[config.mk]
export PLATFORM = asap7
export DESIGN_NAME = craps_autoplay_ctrl
export DESIGN_NICKNAME = d
export VERILOG_FILES = /design/src/rtl/craps_autoplay_ctrl.sv
export SDC_FILE = /design/constraint.sdc
export NUM_CORES = 1
export LEC_CHECK = 0
export BUFFER_PORTS_ARGS = -buffer_cell BUFx2_ASAP7_75t_R
export CAP_MARGIN = 10
export CORE_MARGIN = 0.75
export CORE_UTILIZATION = 50
export CORNER = TC
export DETAILED_ROUTE_END_ITERATION = 10
export GPL_ROUTABILITY_DRIVEN = 0
export HOLD_SLACK_MARGIN = 10.0
export PLACE_DENSITY = 0.79
export REMOVE_ABC_BUFFERS = 1
export SYNTH_ARGS = -nofsm -noshare
export SYNTH_HDL_FRONTEND = slang
export SYNTH_SLANG_ARGS = --single-unit
[constraint.sdc]
# times in ps, capacitances in fF
create_clock -name clk -period 340 [get_ports clk]
set_input_delay 0 -clock clk [delete_from_list [all_inputs] [get_ports clk]]
set_output_delay 0 -clock clk [all_outputs]
set_load 3 [all_outputs]
[src/rtl/craps_autoplay_ctrl.sv]
// craps_autoplay_ctrl: plays back-to-back craps games against the game FSM and keeps tallies
module craps_autoplay_ctrl #(
    parameter int PRESS_CYC  = 2,
    parameter int SETTLE_CYC = 2,
    parameter int MAX_ROLLS  = 32,
    parameter int CNT_W      = 8
) (
    input  logic             clk,
    input  logic             rst,
    input  logic             start,
    input  logic             stop,
    input  logic [CNT_W-1:0] games,
    input  logic             win,
    input  logic             lose,
    output logic             Rb,
    output logic             game_rst,
    output logic             busy,
    output logic             done,
    output logic [CNT_W-1:0] win_cnt,
    output logic [CNT_W-1:0] lose_cnt,
    output logic [CNT_W-1:0] roll_cnt,
    output logic             err
);
    localparam logic [2:0] IDLE   = 3'd0;
    localparam logic [2:0] GRST   = 3'd1;
    localparam logic [2:0] PRESS  = 3'd2;
    localparam logic [2:0] SETTLE = 3'd3;
    localparam logic [2:0] CHECK  = 3'd4;
    localparam logic [2:0] NEXT   = 3'd5;
    localparam logic [2:0] DONE   = 3'd6;
    localparam int TW = $clog2((PRESS_CYC > SETTLE_CYC ? PRESS_CYC : SETTLE_CYC) + 1) + 1;
    localparam logic [CNT_W-1:0] CNT_MAX = '1;

    logic [2:0]       state, state_nx;
    logic [TW-1:0]    tmr;
    logic [CNT_W-1:0] rem;
    logic             inf, stop_l, launch, active;

    assign active = state != IDLE && state != DONE;
    assign launch = !active && start;

    // next-state decode; a result in CHECK always ends the game, otherwise roll again or abort at the limit
    always_comb begin
        state_nx = state;
        case (state)
            IDLE, DONE: state_nx = start ? GRST : state;
            GRST:       state_nx = PRESS;
            PRESS:      state_nx = (tmr == TW'(PRESS_CYC - 1)) ? SETTLE : PRESS;
            SETTLE:     state_nx = (tmr == TW'(SETTLE_CYC - 1)) ? CHECK : SETTLE;
            CHECK:      state_nx = (win || lose) ? NEXT : (roll_cnt == CNT_W'(MAX_ROLLS)) ? DONE : PRESS;
            NEXT:       state_nx = ((!inf && rem == CNT_W'(1)) || stop_l || stop) ? DONE : GRST;
            default:    state_nx = IDLE;
        endcase
    end

    // state, phase timer, registered outputs decoded from the next state, and saturating tallies
    always_ff @(posedge clk) begin
        if (rst) begin
            state    <= IDLE;
            tmr      <= '0;
            rem      <= '0;
            inf      <= 1'b0;
            stop_l   <= 1'b0;
            Rb       <= 1'b0;
            game_rst <= 1'b0;
            busy     <= 1'b0;
            done     <= 1'b0;
            win_cnt  <= '0;
            lose_cnt <= '0;
            roll_cnt <= '0;
            err      <= 1'b0;
        end else begin
            state    <= state_nx;
            tmr      <= (state_nx != state) ? '0 : tmr + TW'(1);
            Rb       <= state_nx == PRESS;
            game_rst <= state_nx == GRST;
            busy     <= state_nx != IDLE && state_nx != DONE;
            done     <= state_nx == DONE;
            if (launch) begin
                win_cnt  <= '0;
                lose_cnt <= '0;
                roll_cnt <= '0;
                err      <= 1'b0;
                rem      <= games;
                inf      <= games == '0;
                stop_l   <= 1'b0;
            end else begin
                if (active && stop)
                    stop_l <= 1'b1;
                if (state_nx == GRST)
                    roll_cnt <= '0;
                if (state_nx == PRESS && state != PRESS && roll_cnt != CNT_MAX)
                    roll_cnt <= roll_cnt + CNT_W'(1);
                if (state == CHECK) begin
                    if (win && !lose && win_cnt != CNT_MAX)
                        win_cnt <= win_cnt + CNT_W'(1);
                    if (lose && lose_cnt != CNT_MAX)
                        lose_cnt <= lose_cnt + CNT_W'(1);
                    if ((win && lose) || state_nx == DONE)
                        err <= 1'b1;
                end
                if (state == NEXT && !inf)
                    rem <= rem - CNT_W'(1);
            end
        end
    end
endmodule

==> results of run 1 <==
## per-stage QoR
| stage | setup TNS [ps] | worst slack (ps) | area [um2] |
|---|---|---|---|
| floorplan | -118.8 | -37.79 | 37.22 |
| global placement | 0 | 9.911 | 43.73 |
| detailed placement | 0 | 5.427 | 43.73 |
| CTS | 0 | 8.925 | 47.37 |
| global route | -0.8115 | -0.7968 | 47.55 |
| finish | 0 | 8.183 | 47.55 |
## cell families (layout without fill, tap and decap cells)
family / Yosys count / after routing / synth area share
and+or+nand+nor: 149 / 149 / 0.3695
buffers and inverters: 58 / 155 / 0.08393
AOI/OAI and AO/OA: 52 / 52 / 0.1629
DFF: 45 / 45 / 0.3418
xor gates and xnor gates: 10 / 10 / 0.04178
## tightest hold or removal path, cell delays in order
cell	delay, ps
BUFx2_ASAP7_75t_R	15
BUFx2_ASAP7_75t_R	20
INVx1_ASAP7_75t_R	8
OR3x1_ASAP7_75t_R	24
NAND2x1_ASAP7_75t_R	11
AND3x1_ASAP7_75t_R	16
## metal layers
layer  share of wire  vias up  GRT usage
M1                 -     1290          -
M2              0.38     1653     0.2024
M3              0.51      163     0.1893
M4             0.077       34    0.02135
M5             0.029        0    0.02344
M6                 0        0          0
M7                 0        -          0
## flip-flops by register name, indices dropped and copies added, names as in the netlist
register  flops
done          1
inf           1
roll_cnt      8
err           1
win_cnt       8
tmr           3
game_rst      1
stop_l        1
Rb            1
rem           8
state         3
busy          1
lose_cnt      8
## cell usage in the layout (no fill, tap or decap), types with 4 or more instances in the layout
cell type,instances
BUFx2_ASAP7_75t_R,87
DFFHQNx1_ASAP7_75t_R,44
INVx1_ASAP7_75t_R,44
AND3x1_ASAP7_75t_R,26
OR3x1_ASAP7_75t_R,20
BUFx3_ASAP7_75t_R,19
AND2x2_ASAP7_75t_R,17
NAND2x1_ASAP7_75t_R,16
AND4x1_ASAP7_75t_R,15
NOR2x1_ASAP7_75t_R,13
OR2x2_ASAP7_75t_R,12
OR4x1_ASAP7_75t_R,10
OAI21x1_ASAP7_75t_R,10
OA21x2_ASAP7_75t_R,10
OA211x2_ASAP7_75t_R,9
XNOR2x2_ASAP7_75t_R,8
AOI21x1_ASAP7_75t_R,6
AO21x1_ASAP7_75t_R,5
AND5x1_ASAP7_75t_R,5
OR5x1_ASAP7_75t_R,4
NOR3x1_ASAP7_75t_R,4
AO32x1_ASAP7_75t_R,4
## cell usage after synthesis (all sizes together)
| cell type | n | share of area |
|---|---|---|
| OA21 | 10 | 0.027 |
| OR3 | 22 | 0.051 |
| NOR3 | 4 | 0.017 |
| NAND2 | 16 | 0.036 |
| AO21 | 5 | 0.011 |
| AO32 | 4 | 0.012 |
| AO221 | 2 | 0.0080 |
| AND4 | 15 | 0.040 |
| AO22 | 1 | 0.0038 |
| AOI211 | 2 | 0.0091 |
| OAI21 | 10 | 0.030 |
| OR2 | 12 | 0.027 |
| AO211 | 1 | 0.0061 |
| AND2 | 17 | 0.039 |
| OR5 | 4 | 0.012 |
| AND3 | 27 | 0.062 |
| DFFHQN | 45 | 0.34 |
| AO31 | 1 | 0.0061 |
| AOI22 | 1 | 0.0038 |
| NOR2 | 13 | 0.030 |
| XNOR2 | 8 | 0.033 |
| NAND3 | 2 | 0.0084 |
| BUF | 12 | 0.030 |
| XOR2 | 2 | 0.0084 |
| AOI21 | 6 | 0.018 |
| OR4 | 12 | 0.033 |
| OA211 | 9 | 0.027 |
| INV | 46 | 0.054 |
| AND5 | 5 | 0.015 |
## power by group
group	internal, mW	leakage (nW)	switching [mW]
Sequential	0.165	9.99	0.00552
Clock	0.0346	0.912	0.0530
Combinational	0.0432	34.8	0.0455
Total	0.243	45.7	0.104
## path summary, 6_finish.rpt
path	start	end	depth (start not counted)
setup reg to reg	state[2]	roll_cnt[3]	7
hold / removal	lose	lose_cnt[0]	6
setup / recovery	state[2]	roll_cnt[3]	7
hold reg to reg	lose_cnt[7]	lose_cnt[7]	1
## what timing repair did
item,in CTS,in global routing
gates resized for setup,1,1
gates cloned,0,0
setup buffers,0,1
endpoints found under the hold margin,18,1
hold buffers,39,1
endpoints found under the setup margin,1,3
## area by class of cell
| type | count | area, um2 | share of cell area |
|---|---|---|---|
| inverters | 46 | 2.056 | 0.04324 |
| flip-flops and latches | 45 | 13.14 | 0.2763 |
| clock buffers | 7 | 0.6853 | 0.01441 |
| well taps | 64 | 1.866 | 0.03925 |
| multi-input cells | 211 | 22.06 | 0.4640 |
| repair buffers | 101 | 7.640 | 0.1607 |
| clock inverters | 1 | 0.1021 | 0.002147 |
==> reports/metrics.sh, run 1 <==
START_UTIL=0.5079
DP_CELLS=426
CP_MAX_FO=10
FINAL_HOLD_VIOL_COUNT=0
SETUP-VIOLATIONS-FINAL=0
GRTUSAGETOTAL=0.09034
MAXSLEWVIOLCOUNT=0
TIMING.FMAX_MHz=3014
CLK_PIN_SLEW_WORST_PATHS_PS=44
IR_WORST_VDD_uV=2309
TRITONCTS.NUM_BUFFERS=5
RESULT_OF_THE_RUN='finished, final reports clean'
REQUIRED_PS=385
FILL_CELLS=384
DRT-INITIAL-DRC-COUNT=84
ANTENNA_LEFT=0
DIE_Y_EXTENT_UM=10.26
GRT_START_MAX_NET_PINS=25
VIA_COUNT=3140
WL_M4_UM=58
NNETSFINAL=424
WORSTSETUPSTARTPOINTTYPE='flip-flop'
DRT_WL_TOTAL_UM=757
ROUTED_WIRE_LENGTH_ON_M3_UM=386
TOP_LEVEL_PORTS=43
RSZ_0062_RAISED_AFTER_GLOBAL_ROUTING='true'
CRITICAL-PATH-TOP-DELAY-FAMILY='compound AO/OA/AOI/OAI gates'
GR-TOTAL-OVERFLOW=0
CTSHTREEMAXLEVEL=2
CTS_TREE='built'
DIE_W_UM=10.26
NUMBER_OF_GLOBAL_ROUTE_VIAS_BEFORE_REPAIR=3023
CLK-INSERTION-DELAY-LATE_PS=57
POST_ROUTE_CELLS_DRIVE_ABOVE_1_SHARE=0.4355
ROWS=32
POWER.TOTAL_uW=347.0
CLOCK_SINKS=45
SETUP.REG_TO_REG.WORST_SLACK_PS=8
DRT_PRE_ANTENNA_ITERS=3
NUM_ANTENNA_CELLS=0
LAYOUT-AREA-OVERHEAD-VS-SYNTH_PCT=23.85
HOLD_SLACK_PS=16.83
AVGSYNTHCELLAREA_UM2=0.1223
PORT_BUFFER_CELLS=42
SYNTH_SEQUENTIAL_AREA_RATIO=0.3418
PWR_DENSITY_CELL_nW_PER_UM2=7298
DETAIL_ROUTE.VIAS_PER_CELL=6.611
SYNTH_CELL_TYPE_COUNT=38
CTS.ROOT.BUFFER_CELL='BUFx2_ASAP7_75t_R'
CRITICAL_PATH.SLOWEST_CELL='DFFHQNx1_ASAP7_75t_R'
TIMING_WORST_SLEW_PIN_VALUE_PS=75.57
CP-END-KIND='flip-flop'
GRT_PASS1_WL_UM=1304
CLOCK_PATH_BUFFERS=2
SYNTH_WARNINGS=1
LEAKAGEPOWER_nW=45.66
FINALWORSTPATHREQUIREDPERIOD_PS=331.8
POST-ROUTE-UTIL=0.6291
ROUTE.DETAILED.WL_PER_INST_UM=1.594
FINAL-INSTANCE-COUNT-EXCL-FILL=475
FIN_WORST_SKEW_PS=6.585
COREAREA_UM2=75.58
ROUTE.LAYER.M2.WL_UM=289
SYNTHESIS.AREA_UM2=38.39
SYNTHCELLS=314
MAXSLEWHEADROOM=0.7638
PLACED_WIRE_LENGTH_ESTIMATE_AFTER_DETAILED_PLACEMENT_UM=540.2
CP_SLOWEST_STAGE_DELAY_PS=71
DRCVIOLATIONCOUNT=0
CP_NUM_BUF_INV=2
CAP_VIOL_MAX_COUNT=0
FINALCRITPERIODSHARE=0.9759
CRITICAL_PATH.CELL_CHAIN='BUFx3 > INVx2 > OA211x2 > AO22x2 > NOR3x1 > AND5x1 > AO211x2'
FP.DIEAREA_UM2=105.3
HOLDCRITPATHCLASS='in2reg'
WORST-ENDPOINT-ARRIVAL_PS=376
YOSYS_REGISTER_BITS=45
WORST-SETUP-PATH-TYPE='reg2reg'
No activity file was read; power rests on OpenSTA's default activity.
==> run 2, diff against run 1 <==
--- a/config.mk
+++ b/config.mk
@@ -5,15 +5,15 @@
 export SDC_FILE = /design/constraint.sdc
 export NUM_CORES = 1
 export LEC_CHECK = 0
-export BUFFER_PORTS_ARGS = -buffer_cell BUFx2_ASAP7_75t_R
 export CAP_MARGIN = 10
 export CORE_MARGIN = 0.75
 export CORE_UTILIZATION = 50
 export CORNER = TC
 export DETAILED_ROUTE_END_ITERATION = 10
+export DONT_BUFFER_PORTS = 1
 export GPL_ROUTABILITY_DRIVEN = 0
 export HOLD_SLACK_MARGIN = 10.0
-export PLACE_DENSITY = 0.79
+export PLACE_DENSITY = 0.74
 export REMOVE_ABC_BUFFERS = 1
 export SYNTH_ARGS = -nofsm -noshare
 export SYNTH_HDL_FRONTEND = slang
==> constraint.sdc (replaced) <==
# times in ps, capacitances in fF
create_clock -name clk -period 340 [get_ports clk]
set_input_delay 34 -clock clk [delete_from_list [all_inputs] [get_ports clk]]
set_output_delay 34 -clock clk [all_outputs]
set_load 3 [all_outputs]
==> reports/metrics.sh, run 2 (synthesized netlist as in run 1, its figures left out) <==
POST_ROUTE_CELLS_DRIVE_ABOVE_1_SHARE=0.3333  # -0.1022
LEAKAGEPOWER_nW=39.14  # -14%
MAXSLEWVIOLCOUNT=0  # unchanged
CLK_PIN_SLEW_WORST_PATHS_PS=45  # about the same
WORSTSETUPSTARTPOINTTYPE='flip-flop'
PWR_DENSITY_CELL_nW_PER_UM2=7563  # +3.6%
CTSHTREEMAXLEVEL=2  # unchanged
SWITCHING_POWER_uW=103.1  # -0.91%
WORST-ENDPOINT-ARRIVAL_PS=393  # +17 ps
TIMING_WORST_SLEW_PIN_VALUE_PS=82.11  # +6.543 ps
MOST-COMMON-LAYOUT-CELLS='45 x DFFHQNx1_ASAP7_75t_R, 44 x INVx1_ASAP7_75t_R, 31 x BUFx2_ASAP7_75t_R'
FINAL-INSTANCE-COUNT-EXCL-FILL=415  # -13%
HOLDPATHSTAGES=4  # -2
ANTENNA_LEFT=0  # unchanged
COREAREA_UM2=75.58  # unchanged
NUMBER_OF_GLOBAL_ROUTE_VIAS_BEFORE_REPAIR=2699  # -11%
CTS.ROOT.BUFFER_CELL='BUFx2_ASAP7_75t_R'
GR-TOTAL-OVERFLOW=0  # unchanged
POST_CTS.RESIZED_INSTANCES=0  # -1
CLOCK_SINKS=45  # unchanged
DRT-INITIAL-DRC-COUNT=62  # -26%
VIA_COUNT=2872  # -8.5%
ROUTE.DETAILED.WL_PER_INST_UM=1.730  # +8.6%
DIE_Y_EXTENT_UM=10.26  # unchanged
DP_CELLS=380  # -11%
CTS_TREE='built'
GRT_PASS1_WL_UM=1206  # -7.5%
PWR-SHARE-COMB=0.246  # -0.010
NNETSFINAL=364  # -14%
DRT_WL_TOTAL_UM=718  # -5.2%
FIN_WORST_SKEW_PS=6.417  # -0.1684 ps
START_UTIL=0.5079  # unchanged
CLOCK_PATH_BUFFERS=2  # unchanged
LAYOUT-AREA-OVERHEAD-VS-SYNTH_PCT=11.96
CAP_VIOL_MAX_COUNT=0  # unchanged
ROWS=32  # unchanged
DRCVIOLATIONCOUNT=0  # unchanged
TRITONCTS.NUM_BUFFERS=5  # unchanged
GRTUSAGETOTAL=0.08419  # -0.006142
FP.DIEAREA_UM2=105.3  # unchanged
CLK-INSERTION-DELAY-LATE_PS=58  # about the same
GRT_START_MAX_NET_PINS=25  # unchanged
LAYOUT.CELLS.MOST_COMMON='DFFHQNx1_ASAP7_75t_R'
RSZ_0062_RAISED_AFTER_GLOBAL_ROUTING='false'
INTERNAL-POWER_uW=221.9  # -8.6%
RESULT_OF_THE_RUN='finished, final reports clean'
WORST-SETUP-PATH-TYPE='reg2reg'
NUM_ANTENNA_CELLS=0  # unchanged
SWITCHING_SHARE=0.3172  # +0.01730
SETUP-VIOLATIONS-FINAL=0  # unchanged
PLACED_WIRE_LENGTH_ESTIMATE_AFTER_DETAILED_PLACEMENT_UM=523.3  # -3.1%
FINALWORSTPATHREQUIREDPERIOD_PS=333.1  # +1.237 ps
FILL_CELLS=385  # +0.26%
DIE_W_UM=10.26  # unchanged
POWER.SEQUENTIAL.FRACTION=0.523  # +0.031
MAXSLEWHEADROOM=0.7434  # -0.02045
FINALCRITPERIODSHARE=0.9796  # +0.003639
HOLDCRITPATHCLASS='in2reg'
CP-END-KIND='flip-flop'
FINAL_HOLD_VIOL_COUNT=0  # unchanged
TOP_LEVEL_PORTS=43  # unchanged
DRT_PRE_ANTENNA_ITERS=3  # unchanged
IR_WORST_VDD_uV=2099  # -9.1%
DETAIL_ROUTE.VIAS_PER_CELL=6.920  # +4.7%
CLKPWRFRAC=0.231  # -0.022
POWER.TOTAL_uW=325.1  # -6.3%
REQUIRED_PS=400  # +16 ps
CP_MAX_FO=14  # +4
TIMING.FMAX_MHz=3003  # -0.37%
PORT_BUFFER_CELLS=0  # -100%
RR_WORST_DEPTH=8  # +1
[run 2: metrics by stage]
step                      cell area (um2)  hold slack (ps)  setup TNS, ps    util  worst slack, ps
after floorplan                     37.22            28.71         -118.8       -           -37.79
after global placement              40.37            29.95              0  0.5341            17.01
after detailed placement            40.37            30.49              0  0.5341            14.09
after CTS                           42.89            11.72              0  0.5675            7.851
after global routing                42.98            11.68              0  0.5687            1.554
final                               42.98            13.16              0  0.5687            6.946
[run 2: worst max-delay path, cell delays in order, from the launching register on]
cell,delay [ps]
DFFHQNx1_ASAP7_75t_R,88
XNOR2x2_ASAP7_75t_R,50
AND3x2_ASAP7_75t_R,23
BUFx3_ASAP7_75t_R,30
OR2x2_ASAP7_75t_R,31
OA211x2_ASAP7_75t_R,36
AO21x1_ASAP7_75t_R,22
OA211x2_ASAP7_75t_R,34
BUFx2_ASAP7_75t_R,20
[run 2: final cells by class]
class                   count  area (um2)  area share
multi-input cells         211       22.05      0.5129
well taps                  64       1.866     0.04342
inverters                  46       2.056     0.04783
clock inverters             3      0.2624    0.006106
repair buffers             41       3.266     0.07598
flip-flops and latches     45       13.12      0.3053
clock buffers               5      0.3645    0.008480
[run 2: repair_timing]
item | CTS | global route
setup buffers | 0 | 1
endpoints found under the hold margin | 14 | 0
setup endpoints to repair | 0 | 1
hold buffers | 26 | 0
[run 2: worst paths after layout]
check	startpoint	end	slack, ps
worst min register to register	stop_l	stop_l	55
worst min-delay path	win	err	13
worst max-delay path	state[2]	rem[3]	7
worst max register to register	state[2]	rem[3]	7
[run 2: power by group through the flow]
stage / logic [mW] / clock network (mW) / registers, mW
3_3_place_gp: 0.0711 / 0 / 0.177
3_5_place_dp: 0.0716 / 0 / 0.178
2_1_floorplan: 0.0538 / 0 / 0.181
6_report: 0.0799 / 0.0751 / 0.170
4_1_cts: 0.0786 / 0.0764 / 0.170
5_1_grt: 0.0838 / 0.0801 / 0.171
[run 2: routing by layer]
| metal | up-vias | routed length [um] | track usage |
|---|---|---|---|
| M7 | - | 0 | 0 |
| M6 | 0 | 0 | 0 |
| M5 | 0 | 24 | 0.02305 |
| M4 | 29 | 66 | 0.02509 |
| M3 | 186 | 352 | 0.1731 |
| M2 | 1487 | 275 | 0.1865 |
| M1 | 1170 | - | - |
==> run 3, diff against run 2 <==
--- a/config.mk
+++ b/config.mk
@@ -13,7 +13,7 @@
 export DONT_BUFFER_PORTS = 1
 export GPL_ROUTABILITY_DRIVEN = 0
 export HOLD_SLACK_MARGIN = 10.0
-export PLACE_DENSITY = 0.74
+export PLACE_DENSITY = 0.76
 export REMOVE_ABC_BUFFERS = 1
 export SYNTH_ARGS = -nofsm -noshare
 export SYNTH_HDL_FRONTEND = slang
==> constraint.sdc (replaced) <==
# times in ps, capacitances in fF
create_clock -name clk -period 270 [get_ports clk]
set_input_delay 27 -clock clk [delete_from_list [all_inputs] [get_ports clk]]
set_output_delay 27 -clock clk [all_outputs]
set_load 3 [all_outputs]
==> reports/metrics.sh, run 3 (synthesized netlist as in run 1, its figures left out) <==
RESULT_OF_THE_RUN='finished, violations left'
FAILED_CHECKS='negative setup slack'
DRCVIOLATIONCOUNT=0  # unchanged
RSZ_0062_RAISED_AFTER_GLOBAL_ROUTING='true'
VIA_COUNT=3329  # +16%
POST_ROUTE_CELLS_DRIVE_ABOVE_1_SHARE=0.4726  # +0.1392
SETUP-VIOLATIONS-FINAL=35  # +35
PLACEMENT.CELL_AREA_UM2=44.63  # +11%
DRT_WL_TOTAL_UM=866  # +21%
START_UTIL=0.5079  # unchanged
DRT-INITIAL-DRC-COUNT=50  # -19%
COREAREA_UM2=75.58  # unchanged
WORSTSETUPSTARTPOINTTYPE='flip-flop'
NUMBER_OF_GLOBAL_ROUTE_VIAS_BEFORE_REPAIR=3095  # +15%
DETAIL_ROUTE.VIAS_PER_CELL=6.892  # -0.41%
HOLD_SLACK_PS=14.16  # +0.9999 ps
FINALWORSTPATHREQUIREDPERIOD_PS=308.1  # -24.96 ps
TIMING_WORST_SLEW_PIN_VALUE_PS=63.73  # -18.38 ps
GRTUSAGETOTAL=0.09958  # +0.01539
TRITONCTS.NUM_BUFFERS=5  # unchanged
DRT_PRE_ANTENNA_ITERS=4  # +1
TIMING.FMAX_MHz=3246  # +8.1%
CAP_VIOL_MAX_COUNT=0  # unchanged
TIMING.FINAL.WS_SETUP_PS=-38.10  # -45.04 ps
CP_MAX_FO=8  # -6
MOST-COMMON-LAYOUT-CELLS='71 x BUFx3_ASAP7_75t_R, 44 x DFFHQNx1_ASAP7_75t_R, 44 x INVx1_ASAP7_75t_R'
CTS_TREE='built'
WORST-ENDPOINT-ARRIVAL_PS=355  # -38 ps
CP-END-KIND='flip-flop'
TOP_LEVEL_PORTS=43  # unchanged
FP.DIEAREA_UM2=105.3  # unchanged
FINAL-INSTANCE-COUNT-EXCL-FILL=483  # +16%
CTS.ROOT.BUFFER_CELL='BUFx2_ASAP7_75t_R'
FINALINSTANCEAREA_UM2=50.93  # +18%
PLACED_WIRE_LENGTH_ESTIMATE_AFTER_DETAILED_PLACEMENT_UM=576.4  # +10%
ROWS=32  # unchanged
DIE_W_UM=10.26  # unchanged
POWER.TOTAL_uW=499.3  # +54%
CTSHTREEMAXLEVEL=2  # unchanged
FIN_WORST_SKEW_PS=6.907  # +0.4903 ps
CLK_PIN_SLEW_WORST_PATHS_PS=45  # about the same
ANTENNA_LEFT=0  # unchanged
GR-TOTAL-OVERFLOW=0  # unchanged
DP_CELLS=428  # +13%
NNETSFINAL=432  # +19%
ROUTE.DETAILED.WL_PER_INST_UM=1.793  # +3.6%
HOLDCRITPATHCLASS='in2reg'
FINALCRITPERIODSHARE=1.141  # +0.1615
GRT_START_MAX_NET_PINS=25  # unchanged
IR_WORST_VDD_uV=3536  # +68%
REQUIRED_PS=317  # -83 ps
MAXSLEWHEADROOM=0.8008  # +0.05744
LAYOUT-AREA-OVERHEAD-VS-SYNTH_PCT=32.66
DIE_Y_EXTENT_UM=10.26  # unchanged
CLOCK_PATH_BUFFERS=2  # unchanged
POST-ROUTE-UTIL=0.6738  # +0.1051
NUM_ANTENNA_CELLS=0  # unchanged
PWR_DENSITY_CELL_nW_PER_UM2=9803  # +30%
PORT_BUFFER_CELLS=0  # unchanged
LEAKAGEPOWER_nW=53.51  # +37%
MAXSLEWVIOLCOUNT=0  # unchanged
LAYOUT.CELLS.MOST_COMMON='BUFx3_ASAP7_75t_R'
WORST-SETUP-PATH-TYPE='reg2reg'
GRT_PASS1_WL_UM=1397  # +16%
FINAL_HOLD_VIOL_COUNT=0  # unchanged
CLOCK_SINKS=45  # unchanged
CLK-INSERTION-DELAY-LATE_PS=60  # +2 ps
run 3: changes by cell type in the layout (fill, tap and decap cells not counted), sizes merged:
| cell | delta |
|---|---|
| BUF | +69 |
| INV | -2 |
| OR3 | +1 |
run 3: worst paths after layout:
check                              start          end  slack, ps  depth (start not counted)
worst max-delay path            state[0]  roll_cnt[5]        -38                          8
worst min-delay path            games[7]          inf         14                          5
worst max register to register  state[0]  roll_cnt[5]        -38                          8
worst min register to register    stop_l       stop_l         55                          1
run 3: final cells by class:
class,instances,area (um2)
sequential,45,13.14
clock buffer,7,1.006
tap,64,1.866
fill,355,24.65
clock inverter,1,0.1166
timing repair buffer,108,9.652
multi-input combinational,212,23.09
inverter,46,2.056
run 3: metal layers:
metal  routed length [um]  track usage  vias up
M4                     83      0.02809       29
M7                      0            0        -
M2                    311       0.2150     1792
M6                      0            0        0
M5                     21      0.02266        0
M1                      -            -     1307
M3                    449       0.2141      201
run 3: power by group:
group	internal [mW]	switching, mW
clock network	0.0738	0.0719
registers	0.208	0.00505
logic	0.0748	0.0660
total	0.356	0.143
run 3: stage by stage:
step | worst slack, ps | setup TNS, ps
5_1_grt | -45.31 | -905.0
3_5_place_dp | -43.58 | -523.6
3_3_place_gp | -39.48 | -471.1
6_report | -38.10 | -700.7
2_1_floorplan | -107.8 | -1072
4_1_cts | -42.51 | -634.1
run 3: critical path, cell delays in order, from the launching register on:
cell	delay, ps
DFFHQNx1_ASAP7_75t_R	68
BUFx6f_ASAP7_75t_R	26
INVx3_ASAP7_75t_R	10
AND3x1_ASAP7_75t_R	30
OR4x1_ASAP7_75t_R	32
AND4x2_ASAP7_75t_R	54
BUFx6f_ASAP7_75t_R	25
AND4x1_ASAP7_75t_R	28
AO221x2_ASAP7_75t_R	22
run 3: repair_timing:
item                                    in CTS  in global routing
pin swaps                                   30                 27
gates resized for setup                     20                  7
hold endpoints to repair                    17                  0
gates cloned                                 1                  1
setup buffers                               12                  9
endpoints found under the setup margin      32                 41
hold buffers                                28                  0
